[config.mk]
export PLATFORM = asap7
export DESIGN_NAME = serial_cmp_ctrl_flat
export DESIGN_NICKNAME = d
export VERILOG_FILES = /design/src/rtl/serial_cmp_ctrl_if.sv /design/src/rtl/serial_cmp_ctrl.sv /design/src/flat_wrapper.sv
export SDC_FILE = /design/constraint.sdc
export NUM_CORES = 1
export LEC_CHECK = 0
export ABC_AREA = 1
export BUFFER_PORTS_ARGS = -buffer_cell BUFx2_ASAP7_75t_R
export CORE_MARGIN = 1.2
export CORE_UTILIZATION = 63
export CORNER = TC
export CTS_BUF_LIST = BUFx4_ASAP7_75t_R
export CTS_CLUSTER_SIZE = 40
export DETAILED_ROUTE_END_ITERATION = 8
export PLACE_DENSITY = 0.93
export SLEW_MARGIN = 20
export SYNTH_ARGS = -nofsm -noshare
export SYNTH_HDL_FRONTEND = slang
export SYNTH_SLANG_ARGS = --single-unit
[constraint.sdc]
# times in ps, capacitances in fF
create_clock -name clk -period 690 [get_ports clk]
set_input_delay 103.5 -clock clk [delete_from_list [all_inputs] [get_ports clk]]
set_output_delay 103.5 -clock clk [all_outputs]
set_load 1 [all_outputs]
[src/rtl/serial_cmp_ctrl_if.sv]
// Handshake/operand bundle for serial_cmp_ctrl: master drives start and operands,
// slave returns busy/done and the registered eq/gt/lt result.
interface serial_cmp_ctrl_if #(
    parameter int WIDTH = 8
);
    logic             start;
    logic [WIDTH-1:0] a;
    logic [WIDTH-1:0] b;
    logic             busy;
    logic             done;
    logic             eq;
    logic             gt;
    logic             lt;

    modport master (
        output start, a, b,
        input  busy, done, eq, gt, lt
    );

    modport slave (
        input  start, a, b,
        output busy, done, eq, gt, lt
    );
endinterface

[src/rtl/serial_cmp_ctrl.sv]
// Serial unsigned magnitude compare: one 2-bit slice stepped MSB digit first, N = WIDTH/2 RUN cycles then a one-cycle DONE.
// Optional SERIAL_CMP_EARLY_EXIT_EN ends RUN at the first differing digit. Start is accepted only in IDLE.
module serial_cmp_ctrl #(
    parameter int WIDTH = 8
) (
    input  logic              clk,
    input  logic              rst,
    serial_cmp_ctrl_if.slave  bus
);
    localparam int N  = WIDTH / 2;
    localparam int CW = (N > 1) ? $clog2(N) : 1;
    localparam logic [CW-1:0] D_LAST = CW'(N - 1);

    generate
        if (WIDTH < 2 || (WIDTH % 2) != 0) begin : g_bad_width
            $error("serial_cmp_ctrl: WIDTH must be even and >= 2");
        end
    endgenerate

    typedef enum logic [1:0] {
        S_IDLE,
        S_RUN,
        S_DONE
    } state_t;

    state_t           r_state;
    logic [WIDTH-1:0] r_a;
    logic [WIDTH-1:0] r_b;
    logic [CW-1:0]    r_d;
    logic             r_e;
    logic             r_g;
    logic             r_busy;
    logic             r_done;
    logic             r_eq;
    logic             r_gt;
    logic             r_lt;

    logic [1:0]       w_da;
    logic [1:0]       w_db;
    logic             w_e_next;
    logic             w_g_next;
    logic             w_last;

    assign w_da = r_a[2*r_d +: 2];
    assign w_db = r_b[2*r_d +: 2];

    // Once e drops the decision is final; lower digits cannot change it.
    always_comb begin
        w_e_next = r_e;
        w_g_next = r_g;
        if (r_e) begin
            if (w_da > w_db) begin
                w_e_next = 1'b0;
                w_g_next = 1'b1;
            end else if (w_da < w_db) begin
                w_e_next = 1'b0;
                w_g_next = 1'b0;
            end
        end
`ifdef SERIAL_CMP_EARLY_EXIT_EN
        w_last = (r_d == '0) || !w_e_next;
`else
        w_last = (r_d == '0);
`endif
    end

    always_ff @(posedge clk or posedge rst) begin
        if (rst) begin
            r_state <= S_IDLE;
            r_a     <= '0;
            r_b     <= '0;
            r_d     <= '0;
            r_e     <= 1'b1;
            r_g     <= 1'b0;
            r_busy  <= 1'b0;
            r_done  <= 1'b0;
            r_eq    <= 1'b0;
            r_gt    <= 1'b0;
            r_lt    <= 1'b0;
        end else begin
            case (r_state)
                S_IDLE: begin
                    if (bus.start) begin
                        r_a     <= bus.a;
                        r_b     <= bus.b;
                        r_d     <= D_LAST;
                        r_e     <= 1'b1;
                        r_g     <= 1'b0;
                        r_busy  <= 1'b1;
                        r_state <= S_RUN;
                    end
                end
                S_RUN: begin
                    r_e <= w_e_next;
                    r_g <= w_g_next;
                    if (w_last) begin
                        r_eq    <= w_e_next;
                        r_gt    <= !w_e_next && w_g_next;
                        r_lt    <= !w_e_next && !w_g_next;
                        r_done  <= 1'b1;
                        r_state <= S_DONE;
                    end else begin
                        r_d <= r_d - 1'b1;
                    end
                end
                S_DONE: begin
                    r_done  <= 1'b0;
                    r_busy  <= 1'b0;
                    r_state <= S_IDLE;
                end
                default: begin
                    r_done  <= 1'b0;
                    r_busy  <= 1'b0;
                    r_state <= S_IDLE;
                end
            endcase
        end
    end

    assign bus.busy = r_busy;
    assign bus.done = r_done;
    assign bus.eq   = r_eq;
    assign bus.gt   = r_gt;
    assign bus.lt   = r_lt;
endmodule
[src/flat_wrapper.sv]
// flat-port wrapper written by rule: the top's interface ports become plain ports
module serial_cmp_ctrl_flat 
#(
    parameter int WIDTH = 8
)
  (clk, rst, bus_start, bus_a, bus_b, bus_busy, bus_done, bus_eq, bus_gt, bus_lt);
  serial_cmp_ctrl_if #(.WIDTH(WIDTH)) bus_i ();
  input  logic clk;
  input  logic rst;
  input wire logic [$bits(bus_i.start)-1:0] bus_start;
  input wire logic [$bits(bus_i.a)-1:0] bus_a;
  input wire logic [$bits(bus_i.b)-1:0] bus_b;
  output wire logic [$bits(bus_i.busy)-1:0] bus_busy;
  output wire logic [$bits(bus_i.done)-1:0] bus_done;
  output wire logic [$bits(bus_i.eq)-1:0] bus_eq;
  output wire logic [$bits(bus_i.gt)-1:0] bus_gt;
  output wire logic [$bits(bus_i.lt)-1:0] bus_lt;
  assign bus_i.start = bus_start;
  assign bus_i.a = bus_a;
  assign bus_i.b = bus_b;
  assign bus_busy = bus_i.busy;
  assign bus_done = bus_i.done;
  assign bus_eq = bus_i.eq;
  assign bus_gt = bus_i.gt;
  assign bus_lt = bus_i.lt;
  serial_cmp_ctrl #(.WIDTH(WIDTH)) u_core (.clk(clk), .rst(rst), .bus(bus_i));
endmodule
==> load_flow_metrics.sql, run 1 <==
INSERT INTO impl_metrics (metric_group, metric, value, unit) VALUES
('routing', 'routed_wirelength', '346', 'um'),
('floorplan', 'design.portCount', '24', ''),
('min_path', 'holdCritPathClass', 'in2reg', ''),
('min_path', 'min-delay-start', 'bus_b[0]', ''),
('layout', 'layout-area-overhead-vs-synth', '15.9', '%'),
('routing', 'highest_layer', 'M5', ''),
('worst_setup_path', 'arrival_time_reported_for_the_critical_path_endpoint', '387', 'ps'),
('routing', 'via_count', '1352', ''),
('outcome', 'result_of_the_run', 'finished, final reports clean', ''),
('logic_synthesis', 'post_synth_arst_share', '100', '%'),
('clocking', 'htreeDepth', '1', ''),
('logic_synthesis', 'leading_register_cell_type_out_of_synthesis', 'DFFASRHQNx1_ASAP7_75t_R', ''),
('worst_setup_path', 'setup.worst_path.end_class', 'register', ''),
('layout', 'final_layout_size_suffix_gt1_share', '19.0', '%'),
('floorplan', 'fp.dieH', '8.26', 'um'),
('layout', 'finish.utilization', '76.5', '%'),
('timing', 'finalHoldViolCount', '0', ''),
('layout', 'design_area', '25.0', 'sq um'),
('placement', 'hpwlAfterDp', '274', 'um'),
('worst_setup_path', 'criticalPathCategory', 'reg2reg', ''),
('worst_setup_path', 'cp_max_fo', '15', ''),
('routing', 'vias_per_cell', '5.70', ''),
('timing', 'fin_crit_sh', '49.9', '%'),
('worst_setup_path', 'worstPathRequired', '733', 'ps'),
('logic_synthesis', 'synth.lib_cells_used.distinct', '20', ''),
('logic_synthesis', 'synth_cells', '148', ''),
('logic_synthesis', 'netlist_area', '21.6', 'sq um'),
('min_path', 'hold_path_end', 'u_core.r_b[0]$_DFFE_PP0P_', ''),
('worst_setup_path', 'r2r_end', 'u_core.bus.eq$_DFFE_PP0P_', ''),
('logic_synthesis', 'synth.avg_cell_area', '0.146', 'sq um'),
('layout', 'num_antenna_cells', '0', ''),
('power_and_ir_drop', 'power.density_cell_area', '11600', 'nW/um^2'),
('logic_synthesis', 'synth_top_cells_by_count', 'DFFASRHQNx1_ASAP7_75t_R (27), NOR2x1_ASAP7_75t_R (26), AO21x1_ASAP7_75t_R (23)', ''),
('worst_setup_path', 'startpoint_type', 'register', ''),
('logic_synthesis', 'yosysWarnings', '1', ''),
('power_and_ir_drop', 'peakVddDrop', '7130', 'uV'),
('layout', 'seqCellArea', '10.2', 'sq um'),
('timing', 'slew_headroom', '30.7', '%'),
('layout', 'final.fill_count', '172', ''),
('timing', 'final-setup-viol-count', '0', ''),
('grt', 'grt_max_degree', '36', ''),
('logic_synthesis', 'yosys.cell_count.top_type', 'DFFASRHQNx1_ASAP7_75t_R', ''),
('clocking', 'cts-resized-gates', '0', ''),
('clocking', 'holdBufCountCts', '0', ''),
('routing', 'wire_per_inst', '1.46', 'um'),
('worst_setup_path', 'worst_r2r_startpoint', 'u_core.r_d[0]$_DFFE_PP0P_', ''),
('worst_setup_path', 'reg2reg_setup_slack', '345', 'ps'),
('routing', 'route.m3.wl', '184', 'um'),
('routing', 'ant_nets', '0', ''),
('grt', 'vias_in_the_first_global_route', '1386', ''),
('clocking', 'cts.repair_timing.setup_buffer_count', '0', ''),
('min_path', 'hold-path-cell-count', '2', ''),
('layout', 'multiInputGateArea', '9.39', 'sq um'),
('clocking', 'cts-root-buf', 'BUFx4_ASAP7_75t_R', ''),
('job', 'drv_cap', '0', ''),
('grt', 'global_route_wire_length_before_repair', '593', 'um'),
('floorplan', 'initial_utilization', '66.0', '%'),
('worst_setup_path', 'critical_path_cell_count', '8', ''),
('floorplan', 'placeableCoreArea', '32.8', 'sq um'),
('clocking', 'tritoncts', 'done', ''),
('placement', 'place_area', '24.7', 'sq um'),
('worst_setup_path', 'cp_num_buf_inv', '1', ''),
('placement', 'placer_s_final_routability_congestion_estimate', '0.478', ''),
('routing', 'drt_pre_antenna_iters', '3', ''),
('timing', 'final.setup.tns', '0', 'ps'),
('worst_setup_path', 'path_cells', 'INVx3 > NOR2x1 > OAI21x1 > NAND2x1 > XNOR2x1 > NAND2x1 > OAI21x1 > OA21x2', ''),
('grt', 'grt_overflow', '0', ''),
('worst_setup_path', 'critical-path-max-stage-delay', '130', 'ps'),
('logic_synthesis', 'synth.yosys.seq_area_share', '47.4', '%'),
('floorplan', 'die_w', '8.26', 'um'),
('routing', 'route.layer.m2.wl', '107', 'um');
## worst max-delay path by stage
| stage | startpoint | to | slack, ps |
|---|---|---|---|
| 2_1_floorplan | u_core.r_d[0]$_DFFE_PP0P_ | u_core.bus.eq$_DFFE_PP0P_ | 422 |
| 3_3_place_gp | u_core.r_d[0]$_DFFE_PP0P_ | u_core.bus.eq$_DFFE_PP0P_ | 362 |
| 3_5_place_dp | u_core.r_d[0]$_DFFE_PP0P_ | u_core.bus.eq$_DFFE_PP0P_ | 349 |
| 4_1_cts | u_core.r_d[0]$_DFFE_PP0P_ | u_core.bus.eq$_DFFE_PP0P_ | 345 |
| 5_1_grt | u_core.r_d[0]$_DFFE_PP0P_ | u_core.bus.eq$_DFFE_PP0P_ | 332 |
| 6_report | u_core.r_d[0]$_DFFE_PP0P_ | u_core.bus.eq$_DFFE_PP0P_ | 345 |
## report_power, final
part | switching [mW] | internal (mW) | leakage [nW]
registers | 0.0264 | 0.0787 | 4.65
clock network | 0.0144 | 0.00867 | 0.460
logic | 0.0909 | 0.0707 | 8.92
total | 0.132 | 0.158 | 14.0
## metal layers
layer,GRT usage [%],vias to the layer above
M1,-,531
M2,13.2,724
M3,14.8,76
M4,2.56,21
M5,3.04,0
M6,0,0
M7,0,-
## registers in the layout, indices dropped and copies added, names as in the netlist
name             cells
u_core.bus.done      1
u_core.r_a           8
u_core.r_b           8
u_core.r_e           1
u_core.r_d           2
u_core.r_g           1
u_core.bus.lt        1
u_core.bus.gt        1
u_core.bus.eq        1
u_core.r_state       2
u_core.bus.busy      1
## per-stage QoR
step | instances | worst slack [ps]
after detailed placement | 233 | 349
after global placement | 233 | 362
after CTS | 237 | 345
after global routing | 237 | 332
after floorplan | 174 | 422
final | 237 | 345
## worst reg2reg max path: cells and delay by family (launching register included)
family                 cells  stage delay [ps]
AO/OA/AOI/OAI              3               68
XOR/XNOR                   1               33
buffers and inverters      1               38
flip-flops                 1              130
AND/OR/NAND/NOR            3               64
## placed cells by master, fill, tap and decap left out, types with 2 or more instances in the layout
master,synthesis,final
AND2x2_ASAP7_75t_R,3,3
AO21x1_ASAP7_75t_R,23,23
AOI21x1_ASAP7_75t_R,7,7
BUFx2_ASAP7_75t_R,4,23
BUFx4_ASAP7_75t_R,0,3
DFFASRHQNx1_ASAP7_75t_R,27,27
INVx1_ASAP7_75t_R,18,18
NAND2x1_ASAP7_75t_R,10,10
NAND2x2_ASAP7_75t_R,2,2
NOR2x1_ASAP7_75t_R,26,26
OAI21x1_ASAP7_75t_R,14,14
TIEHIx1_ASAP7_75t_R,1,27
XNOR2x1_ASAP7_75t_R,2,2
XOR2x2_ASAP7_75t_R,2,2
## layout make-up
class / instances / area share (%)
clock buffers: 3 / 1.22
clock inverters: 1 / 0.349
inverters: 19 / 3.43
multi-input cells: 94 / 37.5
flip-flops and latches: 27 / 40.9
well taps: 42 / 4.89
tie cells: 27 / 4.71
repair buffers: 24 / 7.04
## kinds of logic (layout without fill, tap and decap cells)
family                    after synthesis  after routing  share of synthesized area [%]
and+or+nand+nor                        44             44                           18.7
xor gates and xnor gates                4              4                           3.10
buffers and inverters                  26             47                           8.97
AOI/OAI and AO/OA                      46             46                           21.7
DFF                                    27             27                           47.4
other                                   1             27                          0.202
Power figures use the tool's default switching activity.
==> inputs of run 2 (changes only) <==
- CORE_UTILIZATION: 63 -> 59
- PLACE_DENSITY: 0.93 -> 0.88
- clock period: 690 -> 330 ps (I/O delays scaled with it)
==> run 2 against run 1 <==
Sequential cell count unchanged. Non-clock buffer count is 5 higher. Clock skew up 0.14 ps. Critical endpoint unchanged. Largest cell class unchanged. Largest power group unchanged.
==> load_flow_metrics.sql, run 2 (same netlist as run 1, synthesis figures left out) <==
INSERT INTO impl_metrics (metric_group, metric, value, unit) VALUES
('outcome', 'result_of_the_run', 'finished, final reports clean', ''),
('routing', 'route.m3.wl', '170', 'um'),
('grt', 'vias_in_the_first_global_route', '1391', ''),
('placement', 'placer_s_final_routability_congestion_estimate', '0.480', ''),
('worst_setup_path', 'startpoint_type', 'register', ''),
('timing', 'worst-slew-pin-transition', '76.3', 'ps'),
('power_and_ir_drop', 'intPower', '339', 'uW'),
('timing', 'fmaxAchievable', '3340', 'MHz'),
('routing', 'ant_nets', '0', ''),
('layout', 'final_layout_size_suffix_gt1_share', '21.0', '%'),
('clocking', 'insertion_delay', '55', 'ps'),
('job', 'drv_cap', '0', ''),
('worst_setup_path', 'cp_max_fo', '10', ''),
('floorplan', 'die_w', '8.45', 'um'),
('floorplan', 'fp.dieH', '8.45', 'um'),
('grt', 'grt_overflow', '0', ''),
('grt', 'global_route_wire_length_before_repair', '577', 'um'),
('timing', 'finalHoldViolCount', '0', ''),
('placement', 'hpwlAfterDp', '259', 'um'),
('clocking', 'cts.repair_timing.setup_buffer_count', '0', ''),
('worst_setup_path', 'worstPathRequired', '368', 'ps'),
('power_and_ir_drop', 'power.leakage', '14.7', 'nW'),
('worst_setup_path', 'arrival_time_reported_for_the_critical_path_endpoint', '338', 'ps'),
('floorplan', 'placeableCoreArea', '34.0', 'sq um'),
('power_and_ir_drop', 'power.density_cell_area', '23900', 'nW/um^2'),
('floorplan', 'number_of_rows_created_at_floorplan', '21', ''),
('power_and_ir_drop', 'power.switching_fraction', '44.6', '%'),
('routing', 'drc', '0', ''),
('worst_setup_path', 'r2r_end', 'u_core.bus.eq$_DFFE_PP0P_', ''),
('clocking', 'holdBufCountCts', '1', ''),
('placement', 'post-place-ws', '37.6', 'ps'),
('routing', 'via_count', '1345', ''),
('worst_setup_path', 'worst_r2r_startpoint', 'u_core.r_d[0]$_DFFE_PP0P_', ''),
('timing', 'period_minus_slack', '299', 'ps'),
('layout', 'commonest_non_fill_non_tap_cells_in_the_layout', 'DFFASRHQNx1_ASAP7_75t_R (27), TIEHIx1_ASAP7_75t_R (27), NOR2x1_ASAP7_75t_R (26)', ''),
('clocking', 'cts-root-buf', 'BUFx4_ASAP7_75t_R', ''),
('clocking', 'tritoncts', 'done', ''),
('clocking', 'cts_made_buffers', '3', ''),
('routing', 'vias_per_cell', '5.56', ''),
('timing', 'clock-skew-final', '3.66', 'ps'),
('timing', 'final.setup.tns', '0', 'ps'),
('timing', 'timing.final.ws_setup', '30.5', 'ps'),
('routing', 'drt_pre_antenna_iters', '2', ''),
('power_and_ir_drop', 'peakVddDrop', '6770', 'uV'),
('grt', 'grt_usage', '6.34', '%'),
('timing', 'rsz0062_at_grt', 'false', ''),
('grt', 'grt_max_degree', '36', ''),
('placement', 'place.port_buffers', '23', ''),
('clocking', 'cts-resized-gates', '0', ''),
('routing', 'route.layer.m2.wl', '114', 'um'),
('routing', 'm4_wirelength', '26', 'um'),
('worst_setup_path', 'setup.worst_path.end_class', 'register', ''),
('routing', 'wire_per_inst', '1.34', 'um'),
('clocking', 'clock_path_buffers', '2', ''),
('power_and_ir_drop', 'clkPwrFrac', '7.5', '%'),
('worst_setup_path', 'worstSetupStartpoint', 'u_core.r_d[0]$_DFFE_PP0P_', ''),
('floorplan', 'initial_utilization', '63.6', '%'),
('floorplan', 'design.portCount', '24', ''),
('layout', 'layout-area-overhead-vs-synth', '18.3', '%'),
('timing', 'final-setup-viol-count', '0', ''),
('power_and_ir_drop', 'power.net_switching', '273', 'uW'),
('worst_setup_path', 'criticalPathCategory', 'reg2reg', ''),
('routing', 'routed_wirelength', '325', 'um'),
('layout', 'nNetsFinal', '220', ''),
('power_and_ir_drop', 'share_comb_of_total_power', '58.9', '%'),
('clocking', 'clock_sinks', '27', ''),
('power_and_ir_drop', 'relative_contribution_of_sequential_cells_to_total_power', '33.6', '%'),
('routing', 'drt-initial-drc-count', '63', ''),
('worst_setup_path', 'worst-r2r-cell-count', '8', ''),
('clocking', 'htreeDepth', '1', ''),
('floorplan', 'die_area', '71.4', 'sq um'),
('worst_setup_path', 'reg2reg_setup_slack', '31', 'ps'),
('min_path', 'holdCritPathClass', 'in2async', ''),
('layout', 'biggestRegsByFlops', 'u_core.r_a: 8 flops, u_core.r_b: 8 flops', ''),
('layout', 'final.fill_count', '162', ''),
('layout', 'num_antenna_cells', '0', ''),
('timing', 'fin_crit_sh', '90.8', '%'),
('clocking', 'clock_transition_at_the_registers_of_the_reported_paths', '28', 'ps'),
('timing', 'slew_headroom', '76.2', '%'),
('timing', 'timing_max_transition_violations_final', '0', '');
-- run 2: layout make-up --
| type | count | area, sq um | area share (%) |
|---|---|---|---|
| timing repair buffer | 29 | 2.30 | 9.01 |
| tap | 42 | 1.22 | 4.79 |
| clock inverter | 1 | 0.0583 | 0.228 |
| tie | 27 | 1.18 | 4.62 |
| inverter | 19 | 0.860 | 3.37 |
| clock buffer | 3 | 0.306 | 1.20 |
| sequential | 27 | 10.2 | 40.0 |
| multi-input combinational | 94 | 9.39 | 36.7 |
-- run 2: worst max path at each step --
| stage | endpoint | cells after the start |
|---|---|---|
| 6_report | u_core.bus.eq$_DFFE_PP0P_ | 8 |
| 5_1_grt | u_core.bus.eq$_DFFE_PP0P_ | 8 |
| 4_1_cts | u_core.bus.eq$_DFFE_PP0P_ | 7 |
| 3_5_place_dp | u_core.bus.eq$_DFFE_PP0P_ | 8 |
| 3_3_place_gp | u_core.bus.eq$_DFFE_PP0P_ | 8 |
| 2_1_floorplan | u_core.bus.eq$_DFFE_PP0P_ | 9 |
-- run 2: routing by layer --
metal | vias up | GRT usage, % | share of wire, %
M1 | 540 | - | -
M3 | 53 | 13.3 | 52
M7 | - | 0 | 0
M4 | 12 | 2.27 | 8.0
M6 | 0 | 0 | 0
M5 | 0 | 2.55 | 4.3
M2 | 740 | 13.0 | 35
-- run 2: through the flow --
stage | cells | instance area (sq um) | util [%] | power (mW) | hold slack (ps)
after global routing | 242 | 25.6 | 75.2 | 0.639 | 8.67
after detailed placement | 237 | 25.1 | 73.9 | 0.569 | 54.8
after CTS | 242 | 25.6 | 75.2 | 0.613 | 8.46
after floorplan | 174 | 22.7 | - | 0.546 | 57.4
final | 242 | 25.6 | 75.2 | 0.611 | 8.58
after global placement | 237 | 25.1 | 73.9 | 0.559 | 54.3
-- run 2: power by group through the flow --
stage	logic (mW)	registers (mW)	clock network, mW
final	0.360	0.206	0.0456
after global routing	0.381	0.209	0.0493
after CTS	0.362	0.206	0.0461
after detailed placement	0.360	0.208	0
after global placement	0.351	0.208	0
after floorplan	0.345	0.201	0
-- run 2: critical path: stages, from the launching register on --
cell	delay [ps]
DFFASRHQNx1_ASAP7_75t_R	92
BUFx6f_ASAP7_75t_R	38
AOI21x1_ASAP7_75t_R	15
NAND2x1_ASAP7_75t_R	16
NAND2x1_ASAP7_75t_R	23
XNOR2x1_ASAP7_75t_R	32
NAND2x1_ASAP7_75t_R	14
OAI21x1_ASAP7_75t_R	22
OA21x2_ASAP7_75t_R	28
==> inputs of run 3 (changes only) <==
- CORE_MARGIN: 1.2 -> 1
==> run 3 against run 2 <==
Register-to-register slack improved by 6 ps. Count of clock-buffer cells in the layout rose by 1. Global-route usage rose by 0.73 points. Sequential share of layout area rose by 0.28 points. Core utilization fell by 3.9 points. Worst setup slack improved by 6.2 ps. Largest power group unchanged.
==> load_flow_metrics.sql, run 3 (same netlist as run 1, synthesis figures left out) <==
INSERT INTO impl_metrics (metric_group, metric, value, unit) VALUES
('timing', 'fin_crit_sh', '88.9', '%'),
('placement', 'place_area', '25.0', 'sq um'),
('power_and_ir_drop', 'power.density_cell_area', '24000', 'nW/um^2'),
('routing', 'vias_per_cell', '5.75', ''),
('placement', 'post-place-ws', '40.7', 'ps'),
('floorplan', 'number_of_rows_created_at_floorplan', '22', ''),
('timing', 'rsz0062_at_grt', 'false', ''),
('grt', 'grt_max_degree', '36', ''),
('clocking', 'cts-resized-gates', '0', ''),
('timing', 'final.setup.tns', '0', 'ps'),
('routing', 'via_count', '1391', ''),
('worst_setup_path', 'timing.critical_path.mode_cell', 'NAND2x1_ASAP7_75t_R', ''),
('layout', 'nNetsFinal', '218', ''),
('power_and_ir_drop', 'power.net_switching', '272', 'uW'),
('worst_setup_path', 'startpoint_type', 'register', ''),
('timing', 'finalHoldViolCount', '0', ''),
('power_and_ir_drop', 'power.switching_fraction', '44.6', '%'),
('routing', 'drt-initial-drc-count', '24', ''),
('worst_setup_path', 'cp_max_fo', '15', ''),
('clocking', 'clock_transition_at_the_registers_of_the_reported_paths', '27', 'ps'),
('grt', 'grt_overflow', '0', ''),
('layout', 'final_layout_size_suffix_gt1_share', '20.2', '%'),
('placement', 'placer_s_final_routability_congestion_estimate', '0.476', ''),
('clocking', 'cts_made_buffers', '3', ''),
('clocking', 'cts-root-buf', 'BUFx4_ASAP7_75t_R', ''),
('routing', 'drt_pre_antenna_iters', '2', ''),
('worst_setup_path', 'path_cells', 'BUFx3 > INVx3 > NAND2x1 > NAND2x1 > NAND2x1 > XNOR2x1 > NAND2x1 > OAI21x1 > OA21x2', ''),
('grt', 'vias_in_the_first_global_route', '1348', ''),
('grt', 'grt_usage', '7.08', '%'),
('timing', 'final-setup-viol-count', '0', ''),
('layout', 'layout-area-overhead-vs-synth', '17.5', '%'),
('outcome', 'result_of_the_run', 'finished, final reports clean', ''),
('floorplan', 'die_area', '64.8', 'sq um'),
('placement', 'hpwlAfterDp', '269', 'um'),
('timing', 'timing.final.ws_setup', '36.7', 'ps'),
('worst_setup_path', 'criticalPathCategory', 'reg2reg', ''),
('clocking', 'htreeDepth', '1', ''),
('routing', 'routed_wirelength', '341', 'um'),
('clocking', 'clock_sinks', '27', ''),
('job', 'drv_cap', '0', ''),
('floorplan', 'fp.dieH', '8.05', 'um'),
('timing', 'worst-slew-pin-transition', '107', 'ps'),
('timing', 'fmaxAchievable', '3410', 'MHz'),
('timing', 'slew_headroom', '66.5', '%'),
('floorplan', 'design.portCount', '24', ''),
('worst_setup_path', 'setup.worst_path.end_class', 'register', ''),
('clocking', 'clock_path_buffers', '2', ''),
('power_and_ir_drop', 'intPower', '338', 'uW'),
('grt', 'global_route_wire_length_before_repair', '591', 'um'),
('timing', 'clock-skew-final', '2.99', 'ps'),
('worst_setup_path', 'critical-path-max-stage-delay', '58', 'ps'),
('placement', 'place.port_buffers', '23', ''),
('clocking', 'tritoncts', 'done', ''),
('power_and_ir_drop', 'peakVddDrop', '6140', 'uV'),
('layout', 'final-instance-count-excl-fill', '242', ''),
('power_and_ir_drop', 'clkPwrFrac', '8.2', '%'),
('layout', 'biggestRegsByFlops', 'u_core.r_a: 8 flops, u_core.r_b: 8 flops', ''),
('layout', 'finish.utilization', '71.3', '%'),
('clocking', 'insertion_delay', '55', 'ps'),
('worst_setup_path', 'worstPathRequired', '371', 'ps'),
('worst_setup_path', 'reg2reg_setup_slack', '37', 'ps'),
('routing', 'wire_per_inst', '1.41', 'um'),
('clocking', 'cts.repair_timing.setup_buffer_count', '0', ''),
('floorplan', 'die_w', '8.05', 'um'),
('routing', 'ant_nets', '0', ''),
('clocking', 'holdBufCountCts', '0', ''),
('power_and_ir_drop', 'share_comb_of_total_power', '58.3', '%'),
('placement', 'numPlacedInstances', '238', ''),
('timing', 'timing_max_transition_violations_final', '0', ''),
('layout', 'commonest_non_fill_non_tap_cells_in_the_layout', 'DFFASRHQNx1_ASAP7_75t_R (27), TIEHIx1_ASAP7_75t_R (27), NOR2x1_ASAP7_75t_R (26)', ''),
('worst_setup_path', 'slowest_stage', 'DFFASRHQNx1_ASAP7_75t_R', ''),
('floorplan', 'placeableCoreArea', '35.6', 'sq um'),
('layout', 'num_antenna_cells', '0', ''),
('timing', 'period_minus_slack', '293', 'ps'),
('timing', 'hold-worst-slack', '11.0', 'ps'),
('power_and_ir_drop', 'relative_contribution_of_sequential_cells_to_total_power', '33.4', '%'),
('power_and_ir_drop', 'power.leakage', '14.4', 'nW'),
('min_path', 'holdCritPathClass', 'in2reg', ''),
('worst_setup_path', 'arrival_time_reported_for_the_critical_path_endpoint', '334', 'ps'),
('power_and_ir_drop', 'power', '609', 'uW'),
('layout', 'design_area', '25.4', 'sq um'),
('routing', 'drc', '0', ''),
('floorplan', 'initial_utilization', '60.7', '%');
run 3: cell count changes in the layout (fill, tap and decap cells not counted), sizes merged:
cell and delta:
BUF -1, INV -1
run 3: critical path, delay by kind of cell (launching register included):
family,cells,cell delay (ps)
xor gates and xnor gates,1,32
AOI/OAI and AO/OA,2,50
DFF,1,58
buffers and inverters,2,63
and+or+nand+nor,4,73
run 3: routing by layer:
metal	vias up	routed length, um	global-route usage [%]
M7	-	0	0
M6	0	0	0
M5	0	19	3.30
M4	17	27	2.20
M3	77	179	14.7
M2	760	115	14.5
M1	537	-	-
run 3: worst paths after layout:
kind / startpoint / to / depth (start not counted)
worst min-delay path: bus_a[7] / u_core.r_a[7]$_DFFE_PP0P_ / 2
worst max-delay path: u_core.r_d[0]$_DFFE_PP0P_ / u_core.bus.eq$_DFFE_PP0P_ / 9
max in group asynchronous: rst / u_core.r_b[0]$_DFFE_PP0P_ / 3
worst min register to register: u_core.bus.busy$_DFFE_PP0P_ / u_core.bus.busy$_DFFE_PP0P_ / 2
worst max register to register: u_core.r_d[0]$_DFFE_PP0P_ / u_core.bus.eq$_DFFE_PP0P_ / 9
min in group asynchronous: rst / u_core.bus.done$_DFFE_PP0P_ / 2
run 3: layout make-up:
type / instances / area [sq um]
Sequential cell: 27 / 10.2
Tie cell: 27 / 1.18
Tap cell: 44 / 1.28
Fill cell: 191 / 10.2
Timing Repair Buffer: 27 / 2.03
Clock buffer: 4 / 0.408
Inverter: 19 / 0.860
Multi-Input combinational cell: 94 / 9.39
run 3: power by group through the flow:
stage	Sequential (mW)	Clock [mW]	Combinational, mW
after global routing	0.207	0.0531	0.375
final	0.204	0.0502	0.355
after detailed placement	0.207	0	0.356
after floorplan	0.201	0	0.345
after global placement	0.207	0	0.347
after CTS	0.204	0.0511	0.357
